This design was run with modified .lib files in place of the original ASAP7 PDK's. Gate delays, capacitances and power were changed (see the excerpt below), so these are not the results of the original ASAP7. The PDK's .lef, .gds and wire RC files are unchanged.

### config.mk
export PLATFORM = asap7
export DESIGN_NAME = fifo_burst_writer_flat
export DESIGN_NICKNAME = d
export VERILOG_FILES = /design/src/rtl/fifo_burst_writer_if.sv /design/src/rtl/fifo_burst_writer.sv /design/src/flat_wrapper.sv
export SDC_FILE = /design/constraint.sdc
export NUM_CORES = 1
export LEC_CHECK = 0
export ABC_AREA = 1
export BUFFER_PORTS_ARGS = -buffer_cell BUFx4_ASAP7_75t_R
export CORE_AREA = 1 1 9.3 12.8
export CORNER = TC
export CTS_CLUSTER_SIZE = 10
export DETAILED_ROUTE_END_ITERATION = 12
export DIE_AREA = 0 0 10.3 13.8
export PLACE_DENSITY_LB_ADDON = 0.15
export SLEW_MARGIN = 20
export SYNTH_ARGS = -nofsm -noshare
export SYNTH_HDL_FRONTEND = slang
export SYNTH_SLANG_ARGS = --single-unit
export TC_NLDM_LIB_FILES = /design/modified/asap7sc7p5t_AO_RVT_TT_nldm_211120.lib /design/modified/asap7sc7p5t_INVBUF_RVT_TT_nldm_220122.lib /design/modified/asap7sc7p5t_OA_RVT_TT_nldm_211120.lib /design/modified/asap7sc7p5t_SIMPLE_RVT_TT_nldm_211120.lib /design/modified/asap7sc7p5t_SEQ_RVT_TT_nldm_220123.lib
### constraint.sdc
# times in ps, capacitances in fF
create_clock -name wr_clk -period 380 [get_ports wr_clk]
set_input_delay 76 -clock wr_clk [delete_from_list [all_inputs] [get_ports wr_clk]]
set_output_delay 76 -clock wr_clk [all_outputs]
set_load 2 [all_outputs]
### src/rtl/fifo_burst_writer_if.sv
// Stream-in / FIFO-write-out bundle for fifo_burst_writer.
// master = burst writer; slave = upstream source plus FIFO.
interface fifo_burst_writer_if #(
  parameter int P_DATA_WIDE = 8
);

  logic                   s_valid;
  logic [P_DATA_WIDE-1:0] s_data;
  logic                   s_ready;
  logic                   fifo_wr_en;
  logic [P_DATA_WIDE-1:0] fifo_wr_din;
  logic                   fifo_full;
  logic                   fifo_almost_full;

  modport master (
    input  s_valid,
    input  s_data,
    input  fifo_full,
    input  fifo_almost_full,
    output s_ready,
    output fifo_wr_en,
    output fifo_wr_din
  );

  modport slave (
    output s_valid,
    output s_data,
    output fifo_full,
    output fifo_almost_full,
    input  s_ready,
    input  fifo_wr_en,
    input  fifo_wr_din
  );

endinterface

### src/rtl/fifo_burst_writer.sv
// Burst write master: moves burst_len stream beats into the FIFO.
// Optional stall counter enabled by defining WR_STALL_CNT_EN.
module fifo_burst_writer #(
  parameter int P_DATA_WIDE = 8,
  parameter int P_LEN_WIDE  = 16
) (
  input  logic                  rst,
  input  logic                  wr_clk,
  input  logic                  start,
  input  logic [P_LEN_WIDE-1:0] burst_len,
  input  logic                  abort,
  output logic                  busy,
  output logic                  done,
  output logic [P_LEN_WIDE-1:0] wr_count,
  output logic [15:0]           stall_cnt,
  fifo_burst_writer_if.master   bus
);

  typedef enum logic [1:0] {
    IDLE,
    RUN,
    DONE
  } state_t;

  state_t state;
  state_t state_nxt;

  logic [P_LEN_WIDE-1:0]  remaining;
  logic [P_LEN_WIDE-1:0]  rem_nxt;
  logic [P_LEN_WIDE-1:0]  cnt_nxt;
  logic                   ready_w;
  logic                   accept;
  logic                   start_ok;
  logic                   wr_en_q;
  logic [P_DATA_WIDE-1:0] din_q;

  assign ready_w  = (state == RUN)
                  && !bus.fifo_almost_full
                  && !bus.fifo_full;
  assign accept   = bus.s_valid && ready_w;
  assign start_ok = (state == IDLE) && start;

  assign bus.s_ready     = ready_w;
  assign bus.fifo_wr_en  = wr_en_q;
  assign bus.fifo_wr_din = din_q;

  assign busy = (state == RUN);
  assign done = (state == DONE);

  // Next state and burst counters; abort beats the last-beat exit.
  always_comb begin
    state_nxt = state;
    rem_nxt   = remaining;
    cnt_nxt   = wr_count;
    unique case (state)
      IDLE: begin
        if (start) begin
          cnt_nxt = '0;
          if (burst_len != '0) begin
            state_nxt = RUN;
            rem_nxt   = burst_len;
          end else begin
            state_nxt = DONE;
          end
        end
      end
      RUN: begin
        if (accept) begin
          rem_nxt = remaining - P_LEN_WIDE'(1);
          cnt_nxt = wr_count + P_LEN_WIDE'(1);
        end
        if (abort) begin
          state_nxt = IDLE;
        end else if (accept
                     && remaining == P_LEN_WIDE'(1)) begin
          state_nxt = DONE;
        end
      end
      DONE: begin
        state_nxt = IDLE;
      end
      default: begin
        state_nxt = IDLE;
      end
    endcase
  end

  // State, counters and the one-cycle write pipeline.
  always_ff @(posedge wr_clk or posedge rst) begin
    if (rst) begin
      state     <= IDLE;
      remaining <= '0;
      wr_count  <= '0;
      wr_en_q   <= 1'b0;
      din_q     <= '0;
    end else begin
      state     <= state_nxt;
      remaining <= rem_nxt;
      wr_count  <= cnt_nxt;
      wr_en_q   <= accept;
      if (accept) begin
        din_q <= bus.s_data;
      end
    end
  end

`ifdef WR_STALL_CNT_EN
  logic [15:0] stall_q;
  logic        stall_hit;

  assign stall_hit = (state == RUN)
                   && bus.s_valid
                   && !ready_w;
  assign stall_cnt = stall_q;

  // Saturating count of cycles the source waited on the FIFO.
  always_ff @(posedge wr_clk or posedge rst) begin
    if (rst) begin
      stall_q <= '0;
    end else if (start_ok) begin
      stall_q <= '0;
    end else if (stall_hit
                 && stall_q != 16'hFFFF) begin
      stall_q <= stall_q + 16'd1;
    end
  end
`else
  logic unused_start_ok;

  assign unused_start_ok = start_ok;
  assign stall_cnt       = '0;
`endif

endmodule

### src/flat_wrapper.sv
// flat-port wrapper written by rule: the top's interface ports become plain ports
module fifo_burst_writer_flat 
#(
  parameter int P_DATA_WIDE = 8,
  parameter int P_LEN_WIDE  = 16
)
  (rst, wr_clk, start, burst_len, abort, busy, done, wr_count, stall_cnt, bus_s_valid, bus_s_data, bus_fifo_full, bus_fifo_almost_full, bus_s_ready, bus_fifo_wr_en, bus_fifo_wr_din);
  fifo_burst_writer_if #(.P_DATA_WIDE(P_DATA_WIDE)) bus_i ();
  input  logic rst;
  input  logic wr_clk;
  input  logic start;
  input  logic [P_LEN_WIDE-1:0] burst_len;
  input  logic abort;
  output logic busy;
  output logic done;
  output logic [P_LEN_WIDE-1:0] wr_count;
  output logic [15:0] stall_cnt;
  input wire logic [$bits(bus_i.s_valid)-1:0] bus_s_valid;
  input wire logic [$bits(bus_i.s_data)-1:0] bus_s_data;
  input wire logic [$bits(bus_i.fifo_full)-1:0] bus_fifo_full;
  input wire logic [$bits(bus_i.fifo_almost_full)-1:0] bus_fifo_almost_full;
  output wire logic [$bits(bus_i.s_ready)-1:0] bus_s_ready;
  output wire logic [$bits(bus_i.fifo_wr_en)-1:0] bus_fifo_wr_en;
  output wire logic [$bits(bus_i.fifo_wr_din)-1:0] bus_fifo_wr_din;
  assign bus_i.s_valid = bus_s_valid;
  assign bus_i.s_data = bus_s_data;
  assign bus_i.fifo_full = bus_fifo_full;
  assign bus_i.fifo_almost_full = bus_fifo_almost_full;
  assign bus_s_ready = bus_i.s_ready;
  assign bus_fifo_wr_en = bus_i.fifo_wr_en;
  assign bus_fifo_wr_din = bus_i.fifo_wr_din;
  fifo_burst_writer #(.P_DATA_WIDE(P_DATA_WIDE), .P_LEN_WIDE(P_LEN_WIDE)) u_core (.rst(rst), .wr_clk(wr_clk), .start(start), .burst_len(burst_len), .abort(abort), .busy(busy), .done(done), .wr_count(wr_count), .stall_cnt(stall_cnt), .bus(bus_i));
endmodule
### asap7_excerpts/config.mk
# Some lines of asap7/config.mk
# A value set with ?= is a default, which the design's own settings replace.
export DONT_USE_CELLS          = *x1p*_ASAP7* *xp*_ASAP7*
export DONT_USE_CELLS          += SDF* ICG*
export IO_PLACER_H             ?= M4
export IO_PLACER_V             ?= M5
export PLACE_DENSITY ?= 0.60
export MIN_ROUTING_LAYER       ?= M2
export MIN_CLK_ROUTING_LAYER   ?= M4
export MAX_ROUTING_LAYER       ?= M7
### asap7_excerpts/tech.lef
# Some lines of asap7/lef/asap7_tech_1x_201209.lef
LAYER M2
  TYPE ROUTING ;
  DIRECTION HORIZONTAL ;
  WIDTH 0.018 ;
  PITCH 0.045 0.036 ;
END M2
LAYER M3
  TYPE ROUTING ;
  DIRECTION VERTICAL ;
  PITCH 0.036 ;
  WIDTH 0.018 ;
END M3
LAYER M4
  TYPE ROUTING ;
  DIRECTION HORIZONTAL ;
  PITCH 0.048 ;
  WIDTH 0.024 ;
END M4
LAYER M5
  TYPE ROUTING ;
  DIRECTION VERTICAL ;
  PITCH 0.048 ;
  WIDTH 0.024 ;
END M5
LAYER M6
  TYPE ROUTING ;
  DIRECTION HORIZONTAL ;
  PITCH 0.064 ;
  WIDTH 0.032 ;
END M6
LAYER M7
  TYPE ROUTING ;
  DIRECTION VERTICAL ;
  PITCH 0.064 ;
  WIDTH 0.032 ;
  TYPE ROUTING ;
  DIRECTION VERTICAL ;
END M7
# Some lines of asap7/lef/asap7sc7p5t_28_R_1x_220121a.lef
SITE asap7sc7p5t
  CLASS CORE ;
  SIZE 0.054 BY 0.270 ;
END asap7sc7p5t
### asap7_excerpts/setRC.tcl
# Some lines of asap7/setRC.tcl
# kohm/um and fF/um, for estimates until the routed wires are extracted.
set_layer_rc -layer M2 -resistance 4.62311E-02 -capacitance 1.84542E-01
set_layer_rc -layer M3 -resistance 3.63251E-02 -capacitance 1.53955E-01
set_layer_rc -layer M4 -resistance 2.03083E-02 -capacitance 1.89434E-01
set_layer_rc -layer M5 -resistance 1.93005E-02 -capacitance 1.71593E-01
set_layer_rc -layer M6 -resistance 1.18619E-02 -capacitance 1.76146E-01
set_layer_rc -layer M7 -resistance 1.25311E-02 -capacitance 1.47030E-01
set_wire_rc -signal -resistance 3.23151E-02 -capacitance 1.73323E-01
set_wire_rc -clock -resistance 5.13971E-02 -capacitance 1.44549E-01
### asap7_excerpts/modified/cells.lib
/* modified .lib (not the original values) */
/* An excerpt, not the whole library; the values are the modified ones that the flow read. It holds,
   for a selection of cell families, the type with the most instances after synthesis of run 1. Some
   cells of the worst setup path after layout of run 1 are included. Some of that path's arcs have
   their delay table, with only the index points near the path's slews and loads. Further tables are
   examples, with their first few index points only. All files have the units and conditions of the
   first. Everything else is left out. */
/* /design/modified/asap7sc7p5t_AO_RVT_TT_nldm_211120.lib (modified) */
library (asap7sc7p5t_AO_RVT_TT_nldm_211120) {
  delay_model : table_lookup;
  capacitive_load_unit (1,ff);
  leakage_power_unit : "1pW";
  time_unit : "1ps";
  voltage_unit : "1V";
  nom_voltage : 0.7;
  lu_table_template (delay_template_7x7_x1) {
    variable_1 : input_net_transition;
    variable_2 : total_output_net_capacitance;
  }
  power_lut_template (power_template_7x7_x1) {
    variable_1 : input_transition_time;
    variable_2 : total_output_net_capacitance;
  }
  cell (AO21x1_ASAP7_75t_R) {
    area : 0.08748;
    leakage_power () {
      value : 57.0265;
    }
    pin (Y) {
      direction : output;
      function : "(A1 * A2) + (B)";
      timing () {
        related_pin : "A1";
        timing_sense : positive_unate;
        timing_type : combinational;
        cell_rise (delay_template_7x7_x1) {
          index_1 ("5, 10, 20");
          index_2 ("0.72, 1.44");
          values ( \
            "17.3334, 20.7354", \
            "18.4851, 21.8855", \
            "20.6007, 24.0048" \
          );
        }
      }
      internal_power () {
        related_pin : "B";
        when : "(!A1 * !A2)";
        rise_power (power_template_7x7_x1) {
          index_1 ("5, 10");
          index_2 ("0.72, 1.44");
          values ( \
            "0.0697397, 0.0725369", \
            "0.0668693, 0.0695085" \
          );
        }
      }
    }
    pin (A1) {
      direction : input;
      capacitance : 0.522663;
    }
    pin (A2) {
      direction : input;
      capacitance : 0.535819;
    }
    pin (B) {
      direction : input;
      capacitance : 0.536493;
    }
  }
}
/* /design/modified/asap7sc7p5t_INVBUF_RVT_TT_nldm_220122.lib (modified) */
library (asap7sc7p5t_INVBUF_RVT_TT_nldm_211120) {
  lu_table_template (delay_template_7x7_x1) {
    variable_1 : input_net_transition;
    variable_2 : total_output_net_capacitance;
  }
  cell (BUFx2_ASAP7_75t_R) {
    area : 0.0729;
    leakage_power () {
      value : 54.5704;
    }
    pin (Y) {
      direction : output;
      function : "A";
    }
    pin (A) {
      direction : input;
      capacitance : 0.582364;
    }
  }
  cell (BUFx4_ASAP7_75t_R) {
    area : 0.10206;
    pin (Y) {
      direction : output;
      function : "A";
      timing () {
        related_pin : "A";
        timing_sense : positive_unate;
        timing_type : combinational;
        cell_fall (delay_template_7x7_x1) {
          index_1 ("40, 80");
          index_2 ("2.88, 5.76, 11.52");
          values ( \
            "40.4681, 44.2466, 50.4157", \
            "53.0087, 57.0228, 63.4194" \
          );
        }
      }
    }
    pin (A) {
      direction : input;
      capacitance : 0.587239;
    }
  }
  cell (INVx1_ASAP7_75t_R) {
    area : 0.04374;
    leakage_power () {
      value : 37.3459;
    }
    pin (Y) {
      direction : output;
      function : "!A";
    }
    pin (A) {
      direction : input;
      capacitance : 0.638526;
    }
  }
  cell (INVx2_ASAP7_75t_R) {
    area : 0.05832;
    pin (Y) {
      direction : output;
      function : "!A";
      timing () {
        related_pin : "A";
        timing_sense : negative_unate;
        timing_type : combinational;
        cell_rise (delay_template_7x7_x1) {
          index_1 ("40, 80, 160");
          index_2 ("2.88, 5.76, 11.52");
          values ( \
            "16.8701, 23.3614, 33.2642", \
            "22.8838, 32.0043, 45.25", \
            "31.0677, 43.9009, 62.2288" \
          );
        }
      }
    }
    pin (A) {
      direction : input;
      capacitance : 1.22859;
    }
  }
}
/* /design/modified/asap7sc7p5t_OA_RVT_TT_nldm_211120.lib (modified) */
library (asap7sc7p5t_OA_RVT_TT_nldm_211120) {
  lu_table_template (delay_template_7x7_x1) {
    variable_1 : input_net_transition;
    variable_2 : total_output_net_capacitance;
  }
  cell (OAI21x1_ASAP7_75t_R) {
    area : 0.11664;
    leakage_power () {
      value : 103.663;
    }
    pin (Y) {
      direction : output;
      function : "(!A1 * !A2) + (!B)";
      timing () {
        related_pin : "A1";
        timing_sense : negative_unate;
        timing_type : combinational;
        cell_rise (delay_template_7x7_x1) {
          index_1 ("5, 10, 20");
          index_2 ("0.72, 1.44, 2.88");
          values ( \
            "11.3648, 14.4995, 20.7209", \
            "13.0335, 16.1997, 22.4604", \
            "16.4947, 19.8253, 26.1077" \
          );
        }
      }
    }
    pin (A1) {
      direction : input;
      capacitance : 1.25701;
    }
    pin (A2) {
      direction : input;
      capacitance : 1.07632;
    }
    pin (B) {
      direction : input;
      capacitance : 1.41328;
    }
  }
}
/* /design/modified/asap7sc7p5t_SIMPLE_RVT_TT_nldm_211120.lib (modified) */
library (asap7sc7p5t_SIMPLE_RVT_TT_nldm_211120) {
  lu_table_template (delay_template_7x7_x1) {
    variable_1 : input_net_transition;
    variable_2 : total_output_net_capacitance;
  }
  power_lut_template (power_template_7x7_x1) {
    variable_1 : input_transition_time;
    variable_2 : total_output_net_capacitance;
  }
  cell (AND2x2_ASAP7_75t_R) {
    area : 0.08748;
    leakage_power () {
      value : 124.322;
    }
    pin (Y) {
      direction : output;
      function : "(A * B)";
      timing () {
        related_pin : "A";
        timing_sense : positive_unate;
        timing_type : combinational;
        cell_rise (delay_template_7x7_x1) {
          index_1 ("5, 10, 20");
          index_2 ("1.44, 2.88");
          values ( \
            "19.6216, 23.2398", \
            "20.8447, 24.452", \
            "23.1758, 26.7769" \
          );
        }
      }
    }
    pin (A) {
      direction : input;
      capacitance : 0.521992;
    }
    pin (B) {
      direction : input;
      capacitance : 0.568428;
    }
  }
  cell (NAND2x1_ASAP7_75t_R) {
    area : 0.08748;
    leakage_power () {
      value : 76.6378;
    }
    pin (Y) {
      direction : output;
      function : "(!A) + (!B)";
      timing () {
        related_pin : "A";
        timing_sense : negative_unate;
        timing_type : combinational;
        cell_rise (delay_template_7x7_x1) {
          index_1 ("5, 10");
          index_2 ("0.72, 1.44, 2.88");
          values ( \
            "12.4525, 16.0096, 22.9474", \
            "14.511, 18.1848, 25.0994" \
          );
        }
      }
    }
    pin (A) {
      direction : input;
      capacitance : 0.910968;
    }
    pin (B) {
      direction : input;
      capacitance : 0.911105;
    }
  }
  cell (NOR2x1_ASAP7_75t_R) {
    area : 0.08748;
    leakage_power () {
      value : 55.8027;
    }
    pin (Y) {
      direction : output;
      function : "(!A * !B)";
      internal_power () {
        related_pin : "B";
        rise_power (power_template_7x7_x1) {
          index_1 ("5, 10");
          index_2 ("0.72, 1.44");
          values ( \
            "0.155095, 0.158135", \
            "0.150178, 0.154855" \
          );
        }
      }
    }
    pin (A) {
      direction : input;
      capacitance : 1.1816;
    }
    pin (B) {
      direction : input;
      capacitance : 1.20027;
    }
  }
  cell (NOR2x2_ASAP7_75t_R) {
    area : 0.1458;
    pin (Y) {
      direction : output;
      function : "(!A * !B)";
      timing () {
        related_pin : "B";
        timing_sense : negative_unate;
        timing_type : combinational;
        cell_fall (delay_template_7x7_x1) {
          index_1 ("20, 40");
          index_2 ("1.44, 2.88");
          values ( \
            "11.9218, 15.0945", \
            "15.5723, 19.9389" \
          );
        }
      }
    }
    pin (A) {
      direction : input;
      capacitance : 2.27833;
    }
    pin (B) {
      direction : input;
      capacitance : 2.41998;
    }
  }
  cell (OR3x1_ASAP7_75t_R) {
    area : 0.08748;
    leakage_power () {
      value : 81.0049;
    }
    pin (Y) {
      direction : output;
      function : "(A) + (B) + (C)";
      timing () {
        related_pin : "A";
        timing_sense : positive_unate;
        timing_type : combinational;
        cell_rise (delay_template_7x7_x1) {
          index_1 ("5, 10");
          index_2 ("0.72, 1.44");
          values ( \
            "15.0343, 18.4924", \
            "16.9279, 20.3794" \
          );
        }
      }
    }
    pin (A) {
      direction : input;
      capacitance : 0.615169;
    }
    pin (B) {
      direction : input;
      capacitance : 0.575184;
    }
    pin (C) {
      direction : input;
      capacitance : 0.575482;
    }
  }
  cell (TIEHIx1_ASAP7_75t_R) {
    area : 0.04374;
    leakage_power () {
      value : 0.42088;
    }
    pin (H) {
      direction : output;
      function : "1";
    }
  }
  cell (XOR2x2_ASAP7_75t_R) {
    area : 0.16038;
    leakage_power () {
      value : 129.219;
    }
    pin (Y) {
      direction : output;
      function : "(A * !B) + (!A * B)";
      timing () {
        related_pin : "A";
        timing_sense : positive_unate;
        timing_type : combinational;
        when : "!B";
        cell_rise (delay_template_7x7_x1) {
          index_1 ("5, 10, 20");
          index_2 ("1.44, 2.88, 5.76");
          values ( \
            "21.0536, 24.6241, 30.7435", \
            "22.1561, 25.7242, 31.8435", \
            "24.2004, 27.7519, 33.8499" \
          );
        }
      }
    }
    pin (A) {
      direction : input;
      capacitance : 1.13263;
    }
    pin (B) {
      direction : input;
      capacitance : 1.1956;
    }
  }
}
/* /design/modified/asap7sc7p5t_SEQ_RVT_TT_nldm_220123.lib (modified) */
library (asap7sc7p5t_SEQ_RVT_TT_nldm_220123) {
  lu_table_template (delay_template_7x7) {
    variable_1 : input_net_transition;
    variable_2 : total_output_net_capacitance;
  }
  power_lut_template (passive_power_template_7x1) {
    variable_1 : input_transition_time;
  }
  cell (DFFASRHQNx1_ASAP7_75t_R) {
    area : 0.37908;
    leakage_power () {
      value : 167.362;
    }
    pin (QN) {
      direction : output;
      function : "IQN";
      timing () {
        related_pin : "CLK";
        timing_sense : non_unate;
        timing_type : rising_edge;
        cell_fall (delay_template_7x7) {
          index_1 ("20, 40");
          index_2 ("1.44, 2.88, 5.76");
          values ( \
            "95.4575, 109.182, 129.464", \
            "104.012, 117.741, 138.028" \
          );
        }
      }
    }
    pin (CLK) {
      direction : input;
      capacitance : 0.606398;
      internal_power () {
        when : "(!D * !RESETN * !SETN * !QN)";
        rise_power (passive_power_template_7x1) {
          index_1 ("5, 10, 20");
          values ( \
            "0.216281, 0.213927, 0.209975" \
          );
        }
      }
    }
    pin (D) {
      direction : input;
      capacitance : 0.735799;
    }
    pin (RESETN) {
      direction : input;
      capacitance : 0.969125;
    }
    pin (SETN) {
      direction : input;
      capacitance : 1.41408;
    }
    ff (IQN,IQNN) {
      clear : "!SETN";
      clocked_on : "CLK";
      next_state : "!D";
      preset : "!RESETN";
    }
  }
}
Results with the modified .lib:
Use of the excerpt's cells after synthesis of run 1
{ "synth_cell_usage": {"columns": ["cell", "count", "total_area_um2"], "rows": [
  ["NOR2x1", 59, 5.161],
  ["INVx1", 48, 2.100],
  ["DFFASRHQNx1", 43, 16.300],
  ["AO21x1", 40, 3.499],
  ["NAND2x1", 29, 2.537],
  ["BUFx2", 22, 1.604],
  ["AND2x2", 16, 1.400],
  ["OAI21x1", 10, 1.166],
  ["XOR2x2", 4, 0.642],
  ["OR3x1", 2, 0.175],
  ["INVx2", 2, 0.117],
  ["NOR2x2", 1, 0.146],
  ["TIEHIx1", 1, 0.044],
  ["other types (15)", 67, 8.194],
  ["total", 344, 43.084]
]} }

Worst setup path after layout of run 1, arc by arc
Extracted parasitics: loads include the wires, and delays are computed at the effective capacitance, not at the whole load.
{ "layout_path_start": {"path_kind": "flip-flop to output port", "launch_clk_at_ps": 60.3} }
{ "layout_arcs": {"columns": ["cell", "arc", "edges", "wire_delay_in_ps", "input_slew_ps", "load_fF", "arc_delay_ps", "t_out_ps"], "rows": [
  ["DFFASRHQNx1", "CLK -> QN", "rise -> fall", 0.0, 28.5, 2.76, 111.5, 171.9],
  ["INVx2", "A -> Y", "fall -> rise", 0.2, 56.7, 3.29, 20.4, 192.5],
  ["NOR2x2", "B -> Y", "rise -> fall", 0.3, 24.1, 1.76, 13.4, 206.1],
  ["BUFx3", "A -> Y", "fall -> fall", 0.1, 13.9, 14.33, 36.0, 242.2],
  ["BUFx4", "A -> Y", "fall -> fall", 2.2, 41.0, 2.32, 40.0, 284.4]
]} }
{ "layout_capture": {"arrival_ps": 284.7, "t_required_ps": 304.0, "setup_slack_ps": 19.3} }

Results with the modified .lib:
==> results of run 1 <==
==> cell type report <==
cell class / instances / area (µm²) / share of cell area, %
Inverter: 51 / 2.30 / 4.25
Tie cell: 59 / 2.58 / 4.76
Multi-Input combinational cell: 222 / 22.3 / 41.1
Timing Repair Buffer: 75 / 7.46 / 13.8
Clock buffer: 7 / 0.714 / 1.32
Tap cell: 86 / 2.51 / 4.62
Sequential cell: 43 / 16.3 / 30.1
Clock inverter: 1 / 0.0729 / 0.134
==> cells by family (layout without fill, tap and decap cells) <==
| family | count (synthesis) | after routing | synth area share [%] |
|---|---|---|---|
| XOR/XNOR | 5 | 5 | 1.86 |
| buffers and inverters | 77 | 134 | 10.3 |
| other | 2 | 59 | 0.203 |
| AO/OA/AOI/OAI | 83 | 83 | 20.4 |
| AND/OR/NAND/NOR | 134 | 134 | 29.5 |
| flip-flops | 43 | 43 | 37.8 |
==> routing by layer <==
layer / wire length [µm] / track usage, % / vias to the layer above
M6: 0 / 0 / 0
M3: 420 / 15.5 / 147
M4: 59 / 2.34 / 43
M1: - / - / 1242
M5: 41 / 2.85 / 0
M7: 0 / 0 / -
M2: 310 / 15.3 / 1740
==> per-stage QoR <==
stage / std cells / utilization, % / instance area (µm²) / total power [mW] / setup slack (ps)
6_report: 544 / 56.5 / 54.2 / 0.584 / 19.3
5_1_grt: 544 / 56.5 / 54.2 / 0.610 / 6.96
4_1_cts: 544 / 56.5 / 54.2 / 0.588 / 17.7
3_5_place_dp: 536 / 55.7 / 53.4 / 0.505 / 26.8
3_3_place_gp: 536 / 55.7 / 53.4 / 0.502 / 32.5
2_1_floorplan: 401 / - / 45.6 / 0.425 / 9.36
==> sequential cells by signal, summed over array words and instances (netlist names) <==
signal and flops:
u_core.state 2, u_core.remaining 16, u_core.wr_count 16, u_core.bus.fifo_wr_en 1
u_core.bus.fifo_wr_din 8
==> power breakdown <==
group          internal [mW]  switching (mW)  total [mW]
logic                  0.125           0.196       0.321
clock network         0.0319          0.0514      0.0832
registers              0.137          0.0429       0.180
==> cell usage in the layout, fill, tap and decap left out, drive strengths merged <==
cell       instances
AO21              40
AO31               1
AND2              16
AND4               3
AND3              12
DFFASRHQN         43
NAND3              6
TIEHI             43
XOR2               4
AOI22              4
AOI21             18
NAND2             29
OA21               7
NOR3               6
OAI21             10
OR3                2
NOR2              60
INV               52
AOI211             2
AO22               1
XNOR2              1
BUF               82
TIELO             16
==> path summary, 6_finish.rpt <==
path | to | slack (ps) | from | cells after the start
max | busy | 19 | u_core.state[1]$_DFFE_PP0P_ | 4
min | u_core.bus.fifo_wr_din[3]$_DFFE_PP0P_ | 31 | bus_s_data[3] | 2
max reg2reg | u_core.remaining[2]$_DFFE_PP0P_ | 23 | u_core.state[1]$_DFFE_PP0P_ | 8
min reg2reg | u_core.wr_count[14]$_DFFE_PP0P_ | 86 | u_core.wr_count[14]$_DFFE_PP0P_ | 1
max in group asynchronous | u_core.remaining[5]$_DFFE_PP0P_ | 291 | rst | 2
min in group asynchronous | u_core.bus.fifo_wr_din[1]$_DFFE_PP0P_ | 38 | rst | 2
==> flow_summary.ini, run 1 <==
[floorplan]
initial_core_util_pct = 44.9
num_rows = 43
core-area_um2 = 95.9
die_h_um = 13.8
fp.dieW_um = 10.3
dieArea_um2 = 142
ios = 75

[timing]
whs_ps = 30.9
hold_viol_final = 0
tightest_slew_ps = 202
drv_slew = 0
fin_setup_tns_ps = 0
fin_crit_sh_pct = 94.9
max_freq_mhz = 2770
layout_min_cycle_time_ps = 361
clock_skew_ps = 4.13
rsz0062_at_grt = false
slew_headroom_pct = 36.9
setup_viol = 0

[clock_tree]
cts.sinks = 43
clk_path_buf_depth = 2
cts-resized-gates = 0
cts_max_level = 2
ctsHoldBuffers = 0
insertion_delay_ps = 62
cts_tree = done
root_buffer = BUFx4
cts_buffers = 5
post-cts-setup-buffers = 0
clk_pin_slew_worst_paths_ps = 29

[setup_path]
cp-end-kind = primary output
critical_path.slowest_cell = DFFASRHQNx1
path_cells = INVx2, NOR2x2, BUFx3, BUFx4
cp_max_fo = 14
required_ps = 304
cp_top_family = flip-flops
worst-setup-path-type = flop to primary output
crit_buf_inv = 3
slowest_delay_ps = 112
start_kind = flop
arrival_ps = 285

[global_routing]
grt_max_degree = 44
grt_pass1_wl_um = 1380
first_global_vias = 3028
grt-ovfl-total = 0
grt_use_total_pct = 7.38

[logic_synthesis]
syn-instance-count = 344
synth.most_common_cell = NOR2x1
synth_ff_type = DFFASRHQNx1
ys_warn_count = 1
synth.distinct_cells = 28
synth-seq-area-share_pct = 37.8
syn_avg_cell_area_um2 = 0.125
synth_seq_cells = 43
synth_area_um2 = 43.1
netlist_top_cells_count = NOR2x1, INVx1, DFFASRHQNx1
post-synth-top-area-cell = DFFASRHQNx1
ys_async_sr_fraction_pct = 100
synth_area_leaders = DFFASRHQNx1, NOR2x1, AO21x1, NAND2x1, AOI21x1
synth_top_area_share_pct = 37.8

[power]
power_density_mw_per_mm2 = 10800
p_leak_nw = 21.6
irDropWorstVdd_v = 0.00319

[min_path]
hold_class = input port to flop

[placement]
hpwl_um = 672
io_buffers = 58
gp_congestion = 0.538

[routing]
firstDrtPassIters = 3
vias = 3172
final_antenna_net_count = 0
drt-wirelength-per-cell_um = 1.53
drt-vias-per-instance = 5.83
drtIter0Drc = 71
drc = 0
routed_wl_um = 832

[status]
status = finished, final reports clean

[final_layout]
num-nets-final = 488
final_layout_size_suffix_gt1_share_pct = 25.5
diodes = 0
area_growth_pct = 25.9
fill_cells = 573

[run]
cap_viol_max_count = 0
Power figures use the tool's default switching activity.
==> inputs of run 2 (changes only) <==
- ABC_CLOCK_PERIOD_IN_PS: default -> 450
- clock period: 380 -> 450 ps (I/O delays scaled with it)
Results with the modified .lib:
==> flow_summary.ini, run 2 (synthesis results as in run 1) <==
[final_layout]
diodes = 0
final_cells = 534
final_layout_size_suffix_gt1_share_pct = 23.9
multiInputGateArea_um2 = 22.3
final_common_cell = BUFx4
fill_cells = 578
layout_common_cells = BUFx4, NOR2x1, INVx1
seqCellArea_um2 = 16.3
num-nets-final = 478
area_growth_pct = 23.8
post-route-cell-area_um2 = 53.3

[global_routing]
grt_pass1_wl_um = 1400
first_global_vias = 3061
grt-ovfl-total = 0
grt_max_degree = 44
grt_use_total_pct = 7.50

[clock_tree]
clk_pin_slew_worst_paths_ps = 31
ctsHoldBuffers = 0
root_buffer = BUFx4
cts_max_level = 2
post-cts-setup-buffers = 0
cts_buffers = 5
cts.sinks = 43
clk_path_buf_depth = 2
cts-resized-gates = 0
insertion_delay_ps = 64
cts_tree = done

[setup_path]
rr_startpoint = u_core.remaining[1]$_DFFE_PP0P_
arrival_ps = 299
critical_path.slowest_cell = DFFASRHQNx1
path_cells = NOR2x2, BUFx3, BUFx4
worst-setup-path-type = flop to primary output
start_kind = flop
cp_max_fo = 14
timing.rr.end = u_core.remaining[13]$_DFFE_PP0P_
cp_top_family = flip-flops
rr_worst_depth = 7
required_ps = 360
slowest_delay_ps = 126
regToRegSetupSlack_ps = 75
cp-end-kind = primary output
crit_buf_inv = 2

[floorplan]
die_h_um = 13.8
core-area_um2 = 95.9
ios = 75
initial_core_util_pct = 44.9
fp.dieW_um = 10.3
num_rows = 43
dieArea_um2 = 142

[timing]
fin_setup_tns_ps = 0
hold_viol_final = 0
slew_headroom_pct = 35.5
rsz0062_at_grt = false
max_freq_mhz = 2570
setup_viol = 0
drv_slew = 0
tightest_slew_ps = 206
layout_min_cycle_time_ps = 389
fin_crit_sh_pct = 86.4
clock_skew_ps = 5.97
whs_ps = 43.0

[placement]
hpwl_um = 676
dp.cells = 526
io_buffers = 58
placed_area_um2 = 52.6
gp_congestion = 0.526

[power]
irDropWorstVdd_v = 0.00291
fin_total_pwr_uw = 483
p_leak_nw = 21.1
power_density_mw_per_mm2 = 9050

[routing]
routed_wl_um = 855
drtIter0Drc = 49
drt-vias-per-instance = 5.81
vias = 3100
route.m4.wl_um = 56
final_antenna_net_count = 0
dr_wl_m3_um = 445
firstDrtPassIters = 2
wl_m2_um = 315
drc = 0
drt-wirelength-per-cell_um = 1.60

[min_path]
hold_class = input port to flop
hold_end = u_core.bus.fifo_wr_din[3]$_DFFE_PP0P_
worstHoldPathCells = 2
hold_path.startpoint = bus_s_data[3]

[status]
status = finished, final reports clean

[run]
cap_viol_max_count = 0
[run 2: changes by cell type in the layout (fill, tap and decap cells not counted), sizes merged]
cell | previous run | this run
INV | 52 | 53
BUF | 82 | 71
[run 2: through the flow]
| stage | util (%) | setup slack [ps] |
|---|---|---|
| finish | 55.6 | 61.3 |
| global route | 55.6 | 51.7 |
| CTS | 55.6 | 60.5 |
| detailed placement | 54.8 | 73.7 |
| global placement | 54.8 | 78.1 |
| floorplan | - | 79.4 |
[run 2: area by class of cell]
cell class / instances / share of cell area, %
Clock buffer: 6 / 1.15
Clock inverter: 2 / 0.328
Tie cell: 59 / 4.84
Sequential cell: 43 / 30.6
Timing Repair Buffer: 65 / 12.4
Tap cell: 86 / 4.70
Inverter: 51 / 4.32
Multi-Input combinational cell: 222 / 41.8
[run 2: power breakdown]
part           total [mW]  switching (mW)  internal (mW)
registers           0.162          0.0457          0.116
logic               0.250           0.155         0.0951
clock network      0.0710          0.0465         0.0245
total               0.483           0.247          0.236
[run 2: how the worst max path moves through the flow]
stage | from | endpoint | depth (start not counted)
floorplan | u_core.state[0]$_DFFE_PP0P_ | u_core.remaining[10]$_DFFE_PP0P_ | 9
global placement | u_core.remaining[1]$_DFFE_PP0P_ | u_core.remaining[13]$_DFFE_PP0P_ | 7
detailed placement | u_core.remaining[1]$_DFFE_PP0P_ | u_core.remaining[13]$_DFFE_PP0P_ | 7
CTS | u_core.state[0]$_DFFE_PP0P_ | busy | 3
global route | u_core.state[1]$_DFFE_PP0P_ | busy | 4
finish | u_core.state[0]$_DFFE_PP0P_ | busy | 3
[run 2: metal layers]
layer	vias to the layer above	share of wire (%)	track usage (%)
M7	-	0	0
M6	0	0	0
M5	0	4.4	2.68
M4	41	6.5	2.43
M3	158	52	16.1
M2	1679	37	15.3
M1	1222	-	-
[run 2: worst reg2reg max path, stage delays in order (launching register included)]
cell,delay (ps)
DFFASRHQNx1,125
NAND2x1,58
NOR2x1,46
AND2x2,42
AO21x1,37
AOI21x1,15
INVx1,11
NAND2x1,16
==> inputs of run 3 (changes only) <==
- BUFFER_PORTS_ARGS: -buffer_cell BUFx4_ASAP7_75t_R -> default
- DONT_BUFFER_PORTS: default -> 1
- GPL_ROUTABILITY_DRIVEN: default -> 0
- SKIP_CTS_REPAIR_TIMING: default -> 1
Results with the modified .lib:
==> flow_summary.ini, run 3 (synthesis results as in run 1) <==
[floorplan]
ios = 75
initial_core_util_pct = 44.9
dieArea_um2 = 142
core-area_um2 = 95.9
fp.dieW_um = 10.3
num_rows = 43
die_h_um = 13.8

[clock_tree]
clk_path_buf_depth = 2
root_buffer = BUFx4
clk_pin_slew_worst_paths_ps = 32
insertion_delay_ps = 63
cts.sinks = 43
cts_max_level = 2
cts_tree = done
cts_buffers = 5

[power]
p_leak_nw = 17.6
fin_total_pwr_uw = 451
irDropWorstVdd_v = 0.00285
power_density_mw_per_mm2 = 9500

[routing]
routed_wl_um = 821
drt-wirelength-per-cell_um = 1.72
drt-vias-per-instance = 5.94
final_antenna_net_count = 0
drtIter0Drc = 52
vias = 2835
drc = 0
firstDrtPassIters = 3

[timing]
slew_headroom_pct = 36.4
layout_min_cycle_time_ps = 392
rsz0062_at_grt = false
max_freq_mhz = 2550
fin_crit_sh_pct = 87.2
drv_slew = 0
fin_setup_tns_ps = 0
clock_skew_ps = 4.98
tightest_slew_ps = 203
setup_viol = 0
hold_viol_final = 0

[placement]
hpwl_um = 635
io_buffers = 0
placed_area_um2 = 46.7

[final_layout]
layout_common_cells = NOR2x1, INVx1, DFFASRHQNx1, TIEHIx1, AO21x1
post-route-cell-area_um2 = 47.5
num-nets-final = 421
diodes = 0
area_growth_pct = 10.2
final_layout_size_suffix_gt1_share_pct = 12.8
final_common_cell = NOR2x1

[setup_path]
start_kind = flop
path_cells = NOR2x2, NAND2x1, OAI21x1, BUFx3, OAI21x1, AND2x2, AOI21x1
path_common_cell = OAI21x1
worst-setup-path-type = flop to flop
critical_path.slowest_cell = DFFASRHQNx1
cp-end-kind = flop
slowest_delay_ps = 130
required_ps = 489
cp_max_fo = 14
arrival_ps = 432
crit_buf_inv = 1
cp_top_family = flip-flops

[min_path]
hold_class = input port to flop

[global_routing]
grt-ovfl-total = 0
grt_pass1_wl_um = 1350
first_global_vias = 2784
grt_max_degree = 44
grt_use_total_pct = 7.33

[run]
cap_viol_max_count = 0

[status]
status = finished, final reports clean
[run 3: final cells by class]
| type | count | area (µm²) |
|---|---|---|
| flip-flops and latches | 43 | 16.3 |
| clock inverters | 2 | 0.175 |
| multi-input cells | 222 | 22.3 |
| inverters | 51 | 2.30 |
| fillers | 570 | 48.5 |
| repair buffers | 8 | 0.700 |
| well taps | 86 | 2.51 |
| clock buffers | 6 | 0.612 |
| tie cells | 59 | 2.58 |
[run 3: report_power, final]
| part | internal, mW | switching, mW |
|---|---|---|
| clock | 0.0246 | 0.0470 |
| combinational | 0.0701 | 0.148 |
| sequential | 0.116 | 0.0447 |
| total | 0.211 | 0.240 |
[run 3: path summary, 6_finish.rpt]
check | start | to | slack (ps) | cells after the start
min in group asynchronous | rst | u_core.bus.fifo_wr_din[3]$_DFFE_PP0P_ | 26 | 1
max in group asynchronous | rst | u_core.remaining[15]$_DFFE_PP0P_ | 375 | 1
min | bus_s_data[3] | u_core.bus.fifo_wr_din[3]$_DFFE_PP0P_ | 17 | 1
max reg2reg | u_core.state[0]$_DFFE_PP0P_ | u_core.remaining[6]$_DFFE_PP0P_ | 58 | 7
max | u_core.state[0]$_DFFE_PP0P_ | u_core.remaining[6]$_DFFE_PP0P_ | 58 | 7
min reg2reg | u_core.wr_count[14]$_DFFE_PP0P_ | u_core.wr_count[14]$_DFFE_PP0P_ | 84 | 1
[run 3: metrics by stage]
stage          hold WS (ps)  utilization, %  worst slack, ps  instances
2_1_floorplan          83.3               -             79.4        401
3_3_place_gp           85.5            48.7             62.7        469
3_5_place_dp           86.3            48.7             55.1        469
4_1_cts                15.7            49.5             58.0        477
5_1_grt                13.6            49.5             45.0        477
6_report               16.9            49.5             57.8        477
[run 3: layer usage]
layer | global-route usage [%] | wire length, µm | vias up
M1 | - | - | 1108
M2 | 15.5 | 307 | 1533
M3 | 14.7 | 399 | 144
M4 | 2.79 | 68 | 50
M5 | 2.97 | 46 | 0
M6 | 0 | 0 | 0
M7 | 0 | 0 | -
